===== src/rtl/mem_stage.sv =====
// mem_stage - memory-access stage of the sequential RV64 core.
//
// Accepts one Execute result per start pulse, performs at most one load or
// store over a request/ready data bus, then reports write-back data, the
// resolved next PC and a fault flag together with a one-cycle done pulse.
//
// Ports
//   clk, rst_n           core clock, asynchronous active-low reset
//   start                Execute result valid (accepted only while idle)
//   MemRead, MemWrite    load / store instruction
//   Branch, Zero         conditional branch and ALU zero flag
//   funct3               access size / sign selector
//   ALU_result           effective address or pass-through result
//   B                    store data
//   Target, PC           branch target and current PC
//   mem_req/mem_we       bus request (held until mem_ready) and direction
//   mem_addr             doubleword-aligned address
//   mem_wdata/mem_wstrb  lane-shifted store data and byte enables
//   mem_rdata/mem_ready  read data and completion from the bus
//   busy, done           FSM not idle / one-cycle completion pulse
//   wb_data, next_pc     registered results, held until the next done
//   fault                misaligned or illegal access, valid with done
module mem_stage (
  input  logic        clk,
  input  logic        rst_n,
  input  logic        start,
  input  logic        MemRead,
  input  logic        MemWrite,
  input  logic        Branch,
  input  logic [2:0]  funct3,
  input  logic [63:0] ALU_result,
  input  logic [63:0] B,
  input  logic        Zero,
  input  logic [63:0] Target,
  input  logic [63:0] PC,
  output logic        mem_req,
  output logic        mem_we,
  output logic [63:0] mem_addr,
  output logic [63:0] mem_wdata,
  output logic [7:0]  mem_wstrb,
  input  logic [63:0] mem_rdata,
  input  logic        mem_ready,
  output logic        busy,
  output logic        done,
  output logic [63:0] wb_data,
  output logic [63:0] next_pc,
  output logic        fault
);

  localparam int DATA_W = 64;
  localparam int STRB_W = DATA_W / 8;

  typedef enum logic [1:0] {
    IDLE   = 2'd0,
    ACCESS = 2'd1,
    DONE   = 2'd2
  } state_t;

  state_t state_p0;
  state_t state_nxt;

  // Alignment / encoding check for an access that touches memory.
  // funct3[1:0] encodes the size for both loads and stores; funct3[2]
  // selects zero-extension on loads and is illegal on stores.
  function automatic logic access_ok(input logic       rd,
                                     input logic       wr,
                                     input logic [2:0] f3,
                                     input logic [2:0] off);
    logic ok;
    if (rd && wr)                ok = 1'b0;
    else if (rd && f3 == 3'b111) ok = 1'b0;
    else if (wr && f3[2])        ok = 1'b0;
    else begin
      case (f3[1:0])
        2'd0:    ok = 1'b1;
        2'd1:    ok = ~off[0];
        2'd2:    ok = (off[1:0] == 2'b00);
        default: ok = (off == 3'b000);
      endcase
    end
    return ok;
  endfunction

  // Select the addressed bytes of the returned doubleword and extend.
  function automatic logic [DATA_W-1:0] load_extract(input logic [DATA_W-1:0] rdata,
                                                     input logic [2:0]        f3,
                                                     input logic [2:0]        off);
    logic        [DATA_W-1:0] sh;
    logic signed [7:0]        b8;
    logic signed [15:0]       h16;
    logic signed [31:0]       w32;
    logic signed [DATA_W-1:0] res;
    sh  = rdata >> {off, 3'b000};
    b8  = sh[7:0];
    h16 = sh[15:0];
    w32 = sh[31:0];
    case (f3)
      3'b000:  res = DATA_W'(b8);
      3'b001:  res = DATA_W'(h16);
      3'b010:  res = DATA_W'(w32);
      3'b100:  res = $signed({56'd0, sh[7:0]});
      3'b101:  res = $signed({48'd0, sh[15:0]});
      3'b110:  res = $signed({32'd0, sh[31:0]});
      default: res = $signed(sh);
    endcase
    return res;
  endfunction

  function automatic logic [STRB_W-1:0] store_strb(input logic [2:0] f3,
                                                   input logic [2:0] off);
    logic [STRB_W-1:0] mask;
    case (f3[1:0])
      2'd0:    mask = 8'h01;
      2'd1:    mask = 8'h03;
      2'd2:    mask = 8'h0F;
      default: mask = 8'hFF;
    endcase
    return mask << off;
  endfunction

  function automatic logic [DATA_W-1:0] store_data(input logic [DATA_W-1:0] data,
                                                   input logic [2:0]        off);
    return data << {off, 3'b000};
  endfunction

  function automatic logic [DATA_W-1:0] resolve_pc(input logic              br,
                                                   input logic              zero,
                                                   input logic [DATA_W-1:0] tgt,
                                                   input logic [DATA_W-1:0] pc);
    return (br && zero) ? tgt : pc + 64'd4;
  endfunction

  logic              is_mem_in;
  logic [2:0]        off_in;
  logic              ok_in;
  logic              go_access;
  logic              accept;
  logic [DATA_W-1:0] npc_in;

  assign is_mem_in = MemRead | MemWrite;
  assign off_in    = ALU_result[2:0];
  assign ok_in     = access_ok(MemRead, MemWrite, funct3, off_in);
  assign go_access = is_mem_in & ok_in;
  assign accept    = (state_p0 == IDLE) & start;
  assign npc_in    = resolve_pc(Branch, Zero, Target, PC);

  // Values held across the bus access; only needed once a legal access
  // has been launched, so they carry no reset.
  logic              rd_p0;
  logic [2:0]        f3_p0;
  logic [2:0]        off_p0;
  logic [DATA_W-1:0] npc_p0;

  // ---- FSM state register ----
  always_ff @(posedge clk or negedge rst_n) begin
    if (!rst_n) state_p0 <= IDLE;
    else        state_p0 <= state_nxt;
  end

  always_comb begin
    state_nxt = state_p0;
    case (state_p0)
      IDLE:    if (start) state_nxt = go_access ? ACCESS : DONE;
      ACCESS:  if (mem_ready) state_nxt = DONE;
      DONE:    state_nxt = IDLE;
      default: state_nxt = IDLE;
    endcase
  end

  // mem_req follows the state directly so an asynchronous reset drops it
  // in the same cycle.
  assign mem_req = (state_p0 == ACCESS);
  assign busy    = (state_p0 != IDLE);
  assign done    = (state_p0 == DONE);

  // ---- capture stage: request context ----
  always_ff @(posedge clk) begin
    if (accept && go_access) begin
      rd_p0  <= MemRead;
      f3_p0  <= funct3;
      off_p0 <= off_in;
      npc_p0 <= npc_in;
    end
  end

  // ---- bus drive and result registers ----
  always_ff @(posedge clk or negedge rst_n) begin
    if (!rst_n) begin
      mem_we    <= 1'b0;
      mem_addr  <= '0;
      mem_wdata <= '0;
      mem_wstrb <= '0;
      wb_data   <= '0;
      next_pc   <= '0;
      fault     <= 1'b0;
    end else begin
      if (accept) begin
        if (go_access) begin
          mem_we    <= MemWrite;
          mem_addr  <= {ALU_result[63:3], 3'b000};
          mem_wdata <= MemWrite ? store_data(B, off_in) : '0;
          mem_wstrb <= MemWrite ? store_strb(funct3, off_in) : '0;
        end else begin
          // Straight to DONE: pass-through result, or a faulting access.
          wb_data <= is_mem_in ? '0 : ALU_result;
          next_pc <= npc_in;
          fault   <= is_mem_in;
        end
      end else if (mem_req && mem_ready) begin
        wb_data <= rd_p0 ? load_extract(mem_rdata, f3_p0, off_p0) : '0;
        next_pc <= npc_p0;
        fault   <= 1'b0;
      end
    end
  end

endmodule


===== config.mk =====
export PLATFORM = ihp-sg13g2
export DESIGN_NAME = mem_stage
export DESIGN_NICKNAME = d
export VERILOG_FILES = /design/src/rtl/mem_stage.sv
export SDC_FILE = /design/constraint.sdc
export NUM_CORES = 1
export LEC_CHECK = 0
export ABC_CLOCK_PERIOD_IN_PS = 3050
export BUFFER_PORTS_ARGS = -buffer_cell sg13g2_buf_2
export CAP_MARGIN = 0
export CORE_ASPECT_RATIO = 0.8
export CORE_MARGIN = 17
export CORE_UTILIZATION = 57
export CTS_BUF_LIST = sg13g2_buf_4 sg13g2_buf_8 sg13g2_buf_16
export DETAILED_ROUTE_END_ITERATION = 12
export GPL_TIMING_DRIVEN = 0
export PLACE_DENSITY = 0.86
export SETUP_SLACK_MARGIN = 0.05
export SYNTH_ARGS = -nofsm -noshare
export SYNTH_HDL_FRONTEND = slang
export SYNTH_SLANG_ARGS = --single-unit

===== constraint.sdc =====
create_clock -name clk -period 3.05 [get_ports clk]
set_input_delay 0.305 -clock clk [delete_from_list [all_inputs] [get_ports clk]]
set_output_delay 0.305 -clock clk [all_outputs]
set_load 0.05 [all_outputs]

* Yosys cells after proc, flatten, opt, wreduce, memory -nomap -nowiden
Index checks and enable logic that the tools add are counted.
W data, S select, Z words.
** Storage, ports and cells
- Register bits :: 336
- Bits of input ports :: 331
- Output and inout bits :: 269
- Logic and storage cells :: 75
** Cells by class
- Add/subtract/negate cells :: 1
- Equality and inequality tests :: 13
- Shifts and indexed selects :: 3
- Mux-type cells :: 26
- Bitwise operators :: 4
- Reductions and logical operators :: 16
** Operator list (number)
- $mux W64 :: 10
- $pmux W64 S6 :: 1
- $add A64 B3 Y64 const B :: 1
- $shl A64 B6 Y64 :: 1
- $shr A64 B6 Y64 :: 1
- $mux W8 :: 3
- $pmux W8 S3 :: 1
- $eq A3 B3 Y1 const B :: 4
- $shl A8 B3 Y8 :: 1
- $logic_and A1 B1 Y1 :: 6
- $logic_not A2 Y1 :: 3
- $logic_not A3 Y1 :: 2
- $mux W1 :: 6
- $mux W2 :: 3
- $reduce_and A2 Y1 :: 3
- $eq A2 B1 Y1 const B :: 2
- $eq A2 B2 Y1 const B :: 2
- $ne A2 B2 Y1 const B :: 2
- $pmux W2 S2 :: 1
- $reduce_bool A2 Y1 :: 2
- $eq A3 B1 Y1 const B :: 1
- $eq A3 B2 Y1 const B :: 1
- $pmux W1 S3 :: 1
- $and A1 B1 Y1 :: 2
- other kinds (3) :: 3

* Depth between registers and ports, before layout
Gate-level depths: netlist of run 1.
- Depth after elaboration :: 10
- Depth in mapped cells :: 13
- Depth with buffers taken out :: 7

* Worst setup path before layout of run 1
OpenSTA, ideal clock, no wires.
- Path kind :: input-to-reg
- Start :: input port PC[4]
- End :: register npc_p0[63]
- Setup time :: 0.138 ns
- Arrival time :: 1.464 ns
- Data required time :: 2.912 ns
- Slack :: 1.447 ns
- Stages :: 10
- Path buffers :: 4
- Cell sequence :: buf_8 -> and4_2 -> buf_8 -> nand3_1 -> buf_4 -> or4_1 -> buf_4 -> nor4_2 -> xnor2_1 -> a221oi_1
** Between the ends
- Longest elaborated chain between the ends :: 2
** Ends and longest elaborated chain
- start, declared :: line 35 : input logic [63:0] PC,
- $add A64 B3 Y64 :: line 130 : return (br && zero) ? tgt : pc + 64'd4;
- $mux W64 :: line 130
- end signal, assigned :: line 182 : npc_p0 <= npc_in;
- end, declared :: line 152 : logic [DATA_W-1:0] npc_p0;
No other way between the ends.
A chain may end at the register's enable or synchronous reset.

* Final worst setup path of run 1
- Start :: register state_p0[0]
- End :: register mem_addr[62]
** Between the ends
- Longest elaborated chain between the ends :: 3
** Ends and longest elaborated chain
- start, declared :: line 59 : state_t state_p0;
- start signal, assigned :: line 157 : else state_p0 <= state_nxt;
- $logic_not A2 Y1 :: line 144 : assign accept = (state_p0 == IDLE) & start;
- $and A1 B1 Y1 :: line 144
- $reduce_and A2 Y1 (no source line)
- end signal, assigned :: line 200 : mem_addr <= {ALU_result[63:3], 3'b000};
- end, declared :: line 38 : output logic [63:0] mem_addr,
No other way between the ends.

==> results of run 1 <==
[cells by family after synthesis]
kind of cell,count (synthesis)
multiplexers,260
XOR/XNOR,47
AO/OA/AOI/OAI,488
buffers and inverters,344
other,2
AND/OR/NAND/NOR,675
flip-flops,336
[flip-flops by register name (all words and copies together) (netlist names), 2 cells and up]
name	count
mem_wdata	64
next_pc	64
npc_p0	64
wb_data	64
mem_addr	61
mem_wstrb	8
f3_p0	3
off_p0	3
state_p0	2
[cells in the final DEF, fill, tap and decap left out, drive strengths merged]
cell    count
xnor2      31
and3       12
nand2b     31
buf      1070
nor2b      14
nand3     128
or3         8
nand4      19
nand3b      2
a21o       31
a221oi     57
o21ai     186
tielo       3
and4       16
nor3       64
nand2     171
mux4       29
a21oi     100
inv        96
nor2      113
dfrbpq    336
or4         2
a22oi     114
or2        29
and2       29
mux2      231
xor2       16
tiehi      71
nor4       37
[where the power goes]
| group | switching [mW] | total [mW] | internal, mW |
|---|---|---|---|
| combinational | 3.83 | 5.84 | 2.01 |
| clock | 1.40 | 4.11 | 2.72 |
| sequential | 0.529 | 8.30 | 7.77 |
| total | 5.75 | 18.2 | 12.5 |
[stage by stage]
| step | area, um2 | utilization [%] | power [mW] | hold WS, ns |
|---|---|---|---|---|
| finish | 46200 | 73.3 | 18.2 | 0.201 |
| floorplan | 37000 | - | 11.9 | 0.262 |
| global placement | 42100 | 66.8 | 13.7 | 0.272 |
| global route | 46200 | 73.3 | 18.7 | 0.164 |
| CTS | 46200 | 73.3 | 18.1 | 0.164 |
| detailed placement | 43600 | 69.2 | 14.0 | 0.275 |
[final timing paths]
check,from,to,slack [ns],depth (start not counted)
max,state_p0[0],mem_addr[62],0.60,13
min,mem_ready,state_p0[0],0.20,2
max reg2reg,state_p0[0],mem_addr[62],0.60,13
min reg2reg,mem_wdata[55],mem_wdata[55],0.28,2
max in group asynchronous,rst_n,mem_wdata[33],1.60,6
min in group asynchronous,rst_n,next_pc[8],0.72,3
[cell type report]
class	count	area, um2	share of cell area [%]
Multi-Input combinational cell	1470	17100	37.0
Sequential cell	336	16500	35.6
Timing Repair Buffer	765	6570	14.2
Clock buffer	57	2590	5.60
Buffer	248	2450	5.31
Tie cell	74	537	1.16
Inverter	96	524	1.13
[metal layers]
metal	track usage [%]	vias up	part of all wire, %
Metal5	0.164	-	1.1
Metal4	2.67	132	11
Metal3	32.7	1851	46
Metal2	44.6	10400	42
Metal1	-	9671	-
==> impl_metrics.json, run 1 <==
{
  "synth_seq_cells": 336,
  "setup_viol": 0,
  "dp_hpwl_um": 108000,
  "final.fill_count": 2774,
  "clk_latency_ns": 0.28,
  "cpMaxStageDelayCell": "buf_1",
  "die_h_um": 260,
  "worst_ep_required_time_ns": 3.20,
  "syn_inst": 2152,
  "arrival_ns": 2.60,
  "rsz0062_at_grt": "no",
  "taps": 0,
  "diodes": 0,
  "synth_xor_area_share_pct": 1.87,
  "critPathTopFamily": "buffers and inverters",
  "synth_ff_type": "dfrbpq_1",
  "synth_area_leaders": "dfrbpq_1 45%, mux2_1 11%, o21ai_1 4.6%",
  "yosys_warnings": 1,
  "cts_resized": 0,
  "io_buffers": 561,
  "start_kind": "register",
  "power.density_nw_per_um2": 395,
  "yosysTopAreaCell": "dfrbpq_1",
  "grt_max_degree": 9,
  "post_cts.repair.setup_buffers": 0,
  "core-area_um2": 63100,
  "maxSlewViolCount": 0,
  "first_iter_violations": 2594,
  "period_share_pct": 80.2,
  "tns_ns": 0,
  "synth_comb_area_leader": "simple AND/OR/NAND/NOR gates",
  "critPathBufInv": 9,
  "drv_fanout": 0,
  "drc_errors": 0,
  "routedWlPerCell_um": 42.4,
  "numPlacedInstances": 2989,
  "syn_avg_cell_area_um2": 17.0,
  "final_antenna_net_count": 0,
  "timing.final.ws_setup_ns": 0.603,
  "yosysMostFrequentCell": "dfrbpq_1",
  "fin_cells": 3046,
  "htree_num_levels": 3,
  "min_period_ns": 2.45,
  "slew_headroom_pct": 82.8,
  "post-place-ws_ns": 0.398,
  "antenna_found_initial": 0,
  "ys_seq_area_share_pct": 45.1,
  "detail_route.vias_per_cell": 7.23,
  "num_rows": 59,
  "wl_metal3_um": 59500,
  "leakagePower_nw": 1410,
  "final_nets": 3373,
  "num_vias": 22000,
  "clk_path_buf_depth": 3,
  "clock_skew_ns": 0.00932,
  "cp_max_fo": 8,
  "dieArea_um2": 82600,
  "synth-compound-area-share_pct": 13.9,
  "crit_chain": "or2_1 > buf_2 > or2_1 > buf_2 > or3_1 > buf_1 > buf_4 > buf_1 > buf_4 > buf_1 > buf_2 > buf_1 > mux2_1",
  "synth-simple-area-share_pct": 16.5,
  "clkSlewWorstSetupHoldPaths_ns": 0.02,
  "synth_top_area_share_pct": 45.1,
  "hold_class": "input port to register",
  "grt_pass1_wl_um": 182000,
  "ir_drop_uv": 8040,
  "crit_top_cell": "buf_1",
  "firstDrtPassIters": 5,
  "synth.distinct_cells": 40,
  "grt_usage_pct": 19.7,
  "initial_core_util_pct": 57.9,
  "wl_metal4_um": 14100,
  "final_hold_viol_count": 0,
  "first_global_vias": 21200,
  "drv_cap": 0,
  "syn_area_um2": 36500,
  "grt_overflow": 0,
  "clock.fmax_mhz": 409,
  "clockRootBuffer": "buf_16",
  "slowest_delay_ns": 0.30,
  "cts.sinks": 336,
  "drive_gt1_share_pct": 25.3,
  "gp_congestion": 0.676,
  "yosys-top-cells-count": "336 x dfrbpq_1, 231 x mux2_1, 186 x o21ai_1, 170 x nand2_1, 128 x nand3_1",
  "status": "complete, no violations",
  "postCtsHoldBufs": 0,
  "synthMuxAreaShare_pct": 14.5,
  "tightest_slew_ns": 0.432,
  "wl_metal2_um": 54100,
  "crit_path_end_kind": "register",
  "ioPinCount": 600,
  "wl_um": 129000,
  "area_delta_synth_final_pct": 26.5,
  "die_w_um": 317,
  "cts_buffers": 51,
  "cts_tree": "built",
  "crit_type": "register to register"
}
No activity file was read; power rests on OpenSTA's default activity.
==> inputs of run 2 (changes only) <==
--- a/config.mk
+++ b/config.mk
@@ -5,16 +5,16 @@
 export SDC_FILE = /design/constraint.sdc
 export NUM_CORES = 1
 export LEC_CHECK = 0
-export ABC_CLOCK_PERIOD_IN_PS = 3050
+export ABC_CLOCK_PERIOD_IN_PS = 2180
 export BUFFER_PORTS_ARGS = -buffer_cell sg13g2_buf_2
 export CAP_MARGIN = 0
 export CORE_ASPECT_RATIO = 0.8
 export CORE_MARGIN = 17
-export CORE_UTILIZATION = 57
+export CORE_UTILIZATION = 49
 export CTS_BUF_LIST = sg13g2_buf_4 sg13g2_buf_8 sg13g2_buf_16
 export DETAILED_ROUTE_END_ITERATION = 12
 export GPL_TIMING_DRIVEN = 0
-export PLACE_DENSITY = 0.86
+export PLACE_DENSITY = 0.78
 export SETUP_SLACK_MARGIN = 0.05
 export SYNTH_ARGS = -nofsm -noshare
 export SYNTH_HDL_FRONTEND = slang
==> constraint.sdc (replaced) <==
create_clock -name clk -period 2.18 [get_ports clk]
set_input_delay 0.218 -clock clk [delete_from_list [all_inputs] [get_ports clk]]
set_output_delay 0.218 -clock clk [all_outputs]
set_load 0.05 [all_outputs]
==> run 2 against run 1 <==
Net effect: via count fell by 1.9%; critical path type unchanged; total power rose by 40%; count of clock-buffer cells in the layout did not move; critical endpoint is now next_pc[26]; worst setup slack got worse by 0.50 ns.
==> impl_metrics.json, run 2 (same netlist as run 1, synthesis figures left out) <==
{
  "post-place-ws_ns": -0.496,
  "dieArea_um2": 94400,
  "routedWlPerCell_um": 43.3,
  "worstSetupPathDepth": 12,
  "wl_metal4_um": 11200,
  "dp_hpwl_um": 111000,
  "cpMaxStageDelayCell": "buf_1",
  "initial_core_util_pct": 49.5,
  "tns_ns": 0,
  "placed_area_um2": 43600,
  "stdcell_area_um2": 46300,
  "clk_latency_ns": 0.28,
  "clock_skew_ns": 0.00987,
  "first_global_vias": 21300,
  "drive_gt1_share_pct": 26.0,
  "core-area_um2": 73700,
  "diodes": 0,
  "power.density_nw_per_um2": 553,
  "fin_util_pct": 62.8,
  "gp_congestion": 0.641,
  "cts_tree": "built",
  "final_antenna_net_count": 0,
  "firstDrtPassIters": 5,
  "num_vias": 21600,
  "slowest_delay_ns": 0.24,
  "setup_viol": 0,
  "clkSlewWorstSetupHoldPaths_ns": 0.03,
  "maxSlewViolCount": 0,
  "crit_type": "register to register",
  "clock.fmax_mhz": 482,
  "die_w_um": 339,
  "tightest_slew_ns": 0.419,
  "drc_errors": 0,
  "final_hold_viol_count": 0,
  "htree_num_levels": 3,
  "area_delta_synth_final_pct": 26.7,
  "wl_um": 132000,
  "timing.final.ws_setup_ns": 0.104,
  "clockRootBuffer": "buf_16",
  "ir_drop_uv": 19300,
  "fin_cells": 3048,
  "grt_overflow": 0,
  "wl_metal2_um": 56800,
  "whs_ns": 0.115,
  "taps": 0,
  "final_cell_mix": "667 x buf_2, 336 x dfrbpq_1, 301 x buf_1",
  "crit_path_end_kind": "register",
  "postCtsHoldBufs": 0,
  "detail_route.vias_per_cell": 7.09,
  "antenna_found_initial": 0,
  "clk_path_buf_depth": 3,
  "slew_headroom_pct": 83.3,
  "drv_cap": 0,
  "critPathBufInv": 8,
  "post_cts.repair.setup_buffers": 0,
  "grt_max_degree": 9,
  "start_kind": "register",
  "crit_top_cell": "buf_2",
  "period_share_pct": 95.2,
  "grt_usage_pct": 17.5,
  "crit_chain": "or2_1 > buf_2 > or2_1 > buf_2 > buf_4 > buf_1 > buf_2 > buf_1 > buf_1 > buf_2 > a21oi_1 > a22oi_1",
  "final_nets": 3375,
  "first_iter_violations": 2269,
  "numPlacedInstances": 2991,
  "min_period_ns": 2.08,
  "num_rows": 64,
  "hold_class": "input port to register",
  "final.fill_count": 3688,
  "final_common_cell": "buf_2",
  "p_total_mw": 25.6,
  "worst_ep_required_time_ns": 2.32,
  "cp_max_fo": 8,
  "status": "complete, no violations",
  "min_path_cells": 2,
  "wl_metal3_um": 61400,
  "grt_pass1_wl_um": 184000,
  "ioPinCount": 600,
  "die_h_um": 278,
  "critPathTopFamily": "buffers and inverters",
  "worst_r2r_path_depth": 12,
  "arrival_ns": 2.22,
  "io_buffers": 561,
  "leakagePower_nw": 2060,
  "cts_buffers": 51,
  "drv_fanout": 0,
  "rsz0062_at_grt": "yes",
  "cts.sinks": 336
}
==> run 2: final cells by class <==
| cell class | instances | area [um2] | share of cell area, % |
|---|---|---|---|
| inverter | 96 | 524 | 1.13 |
| sequential | 336 | 16500 | 35.6 |
| multi-input combinational | 1470 | 17100 | 36.9 |
| tie | 74 | 537 | 1.16 |
| buffer | 248 | 2450 | 5.30 |
| clock buffer | 57 | 2590 | 5.59 |
| timing repair buffer | 767 | 6640 | 14.3 |
==> run 2: where the power goes <==
group	internal [mW]	switching (mW)
sequential	10.9	0.734
combinational	2.83	5.35
clock	3.80	2.00
==> run 2: repair_timing <==
action,in CTS,in global routing
setup endpoints to repair,69,106
resized for setup,10,16
cloned,0,0
==> run 2: worst reg2reg max path, stage delays in order, from the launching register on <==
cell and delay (ns):
dfrbpq_1 0.20, or2_1 0.10, buf_2 0.10, or2_1 0.07, buf_2 0.09, buf_4 0.10, buf_1 0.21, buf_2 0.16
buf_1 0.23, buf_1 0.25, buf_2 0.22, a21oi_1 0.10, a22oi_1 0.10
==> run 2: per-layer routing <==
layer | share of wire (%) | GRT usage [%] | vias up
Metal1 | - | - | 9657
Metal2 | 43 | 38.9 | 10300
Metal3 | 47 | 29.5 | 1536
Metal4 | 8.5 | 1.88 | 149
Metal5 | 2.0 | 0.841 | -
==> run 2: final timing paths <==
check	startpoint	end	slack, ns
hold / removal	mem_ready	state_p0[0]	0.12
hold reg to reg	mem_wdata[54]	mem_wdata[54]	0.28
min in group asynchronous	rst_n	wb_data[36]	0.43
max in group asynchronous	rst_n	mem_addr[12]	0.64
setup / recovery	state_p0[0]	next_pc[26]	0.10
setup reg to reg	state_p0[0]	next_pc[26]	0.10
==> inputs of run 3 (changes only) <==
--- a/config.mk
+++ b/config.mk
@@ -9,7 +9,6 @@
 export BUFFER_PORTS_ARGS = -buffer_cell sg13g2_buf_2
 export CAP_MARGIN = 0
 export CORE_ASPECT_RATIO = 0.8
-export CORE_MARGIN = 17
 export CORE_UTILIZATION = 49
 export CTS_BUF_LIST = sg13g2_buf_4 sg13g2_buf_8 sg13g2_buf_16
 export DETAILED_ROUTE_END_ITERATION = 12
==> run 3 against run 2 <==
Net effect: core utilization hardly changed; sequential share of layout area hardly changed; count of clock-buffer cells in the layout stayed put; largest power group unchanged; global-route usage is 0.084 points lower; die area is 0.66% higher; highest routed layer unchanged; hold slack better by 0.013 ns; total power hardly changed.
==> impl_metrics.json, run 3 (same netlist as run 1, synthesis figures left out) <==
{
  "worst_ep_required_time_ns": 2.35,
  "cp_max_fo": 8,
  "fin_cells": 3049,
  "p_total_mw": 25.6,
  "final_hold_viol_count": 0,
  "htree_num_levels": 3,
  "drc_errors": 0,
  "crit_chain": "or2_1 > buf_2 > or2_1 > buf_2 > or3_1 > buf_1 > buf_4 > buf_2 > buf_4 > buf_2 > buf_2 > buf_4 > mux2_1",
  "period_share_pct": 96.0,
  "antenna_found_initial": 0,
  "cpMaxStageDelayCell": "dfrbpq_1",
  "critPathBufInv": 9,
  "final_cell_mix": "663 x buf_2, 336 x dfrbpq_1, 306 x buf_1",
  "multi_input_area_um2": 17100,
  "drive_gt1_share_pct": 25.9,
  "fin_util_pct": 62.8,
  "dp_hpwl_um": 111000,
  "grt_usage_pct": 17.4,
  "whs_ns": 0.129,
  "die_h_um": 279,
  "post_cts.repair.setup_buffers": 0,
  "final_nets": 3376,
  "clk_path_buf_depth": 3,
  "grt_overflow": 0,
  "arrival_ns": 2.26,
  "power.density_nw_per_um2": 552,
  "clockRootBuffer": "buf_16",
  "ir_drop_uv": 15400,
  "diodes": 0,
  "tns_ns": 0,
  "first_global_vias": 21200,
  "gp_congestion": 0.633,
  "maxSlewViolCount": 0,
  "status": "complete, no violations",
  "final_common_cell": "buf_2",
  "slowest_delay_ns": 0.21,
  "setup_viol": 0,
  "crit_type": "register to register",
  "tightest_slew_ns": 0.413,
  "die_w_um": 340,
  "num_vias": 21700,
  "clkSlewWorstSetupHoldPaths_ns": 0.02,
  "wl_um": 132000,
  "drv_cap": 0,
  "final_antenna_net_count": 0,
  "taps": 0,
  "cts_tree": "built",
  "seq_area_um2": 16500,
  "dieArea_um2": 95000,
  "io_buffers": 561,
  "area_delta_synth_final_pct": 26.7,
  "grt_pass1_wl_um": 183000,
  "firstDrtPassIters": 6,
  "grt_max_degree": 9,
  "clock_skew_ns": 0.0144,
  "clk_latency_ns": 0.29,
  "first_iter_violations": 2283,
  "hold_class": "input port to register",
  "final.fill_count": 3687,
  "drv_fanout": 0,
  "routedWlPerCell_um": 43.3,
  "crit_path_end_kind": "register",
  "numPlacedInstances": 2992,
  "ioPinCount": 600,
  "start_kind": "register",
  "crit_top_cell": "buf_2",
  "slew_headroom_pct": 83.5,
  "cts_buffers": 51,
  "detail_route.vias_per_cell": 7.10,
  "rsz0062_at_grt": "no",
  "min_period_ns": 2.09,
  "clock.fmax_mhz": 478,
  "cts.sinks": 336,
  "num_rows": 64,
  "core-area_um2": 73700,
  "initial_core_util_pct": 49.5,
  "critPathTopFamily": "buffers and inverters",
  "leakagePower_nw": 2060
}
[run 3: through the flow]
stage / worst slack [ns] / area (um2)
floorplan: 0.650 / 37000
global placement: -1.72 / 42100
detailed placement: -0.509 / 43600
CTS: 0.0559 / 46200
global route: 0.0551 / 46300
finish: 0.0876 / 46300
[run 3: worst reg2reg max path, delay by kind of cell, from the launching register on]
| family | cells | stage delay (ns) |
|---|---|---|
| buffers and inverters | 9 | 1.31 |
| flip-flops | 1 | 0.21 |
| multiplexers | 1 | 0.19 |
| AND/OR/NAND/NOR | 3 | 0.26 |
[run 3: path summary, 6_finish.rpt]
path                            cells after the start  slack [ns]       endpoint     startpoint
max in group asynchronous                           6        0.76   mem_wdata[0]          rst_n
worst min register to register                      2        0.28  mem_wdata[54]  mem_wdata[54]
worst min-delay path                                2        0.13    state_p0[0]      mem_ready
worst max register to register                     13        0.09   mem_addr[59]    state_p0[0]
worst max-delay path                               13        0.09   mem_addr[59]    state_p0[0]
min in group asynchronous                           3        0.56     wb_data[0]          rst_n
[run 3: repair_timing]
item | in CTS | in global routing
gates cloned | 0 | 0
hold buffers | 0 | 0
setup endpoints to repair | 65 | 56
gates resized for setup | 9 | 12
[run 3: report_power, final]
group,internal (mW),total (mW),switching [mW]
Combinational,2.83,8.17,5.34
Sequential,10.9,11.6,0.735
Clock,3.80,5.79,1.99
Total,17.5,25.6,8.07
[run 3: routing by layer]
| layer | routed length, um | up-vias | global-route usage (%) |
|---|---|---|---|
| Metal1 | - | 9663 | - |
| Metal2 | 57400 | 10300 | 38.9 |
| Metal3 | 61000 | 1524 | 29.4 |
| Metal4 | 10900 | 157 | 1.49 |
| Metal5 | 2840 | - | 0.911 |
[run 3: layout make-up]
| class | count | share of cell area (%) |
|---|---|---|
| Buffer | 248 | 5.30 |
| Clock buffer | 57 | 5.59 |
| Inverter | 96 | 1.13 |
| Multi-Input combinational cell | 1470 | 36.9 |
| Sequential cell | 336 | 35.6 |
| Tie cell | 74 | 1.16 |
| Timing Repair Buffer | 768 | 14.3 |
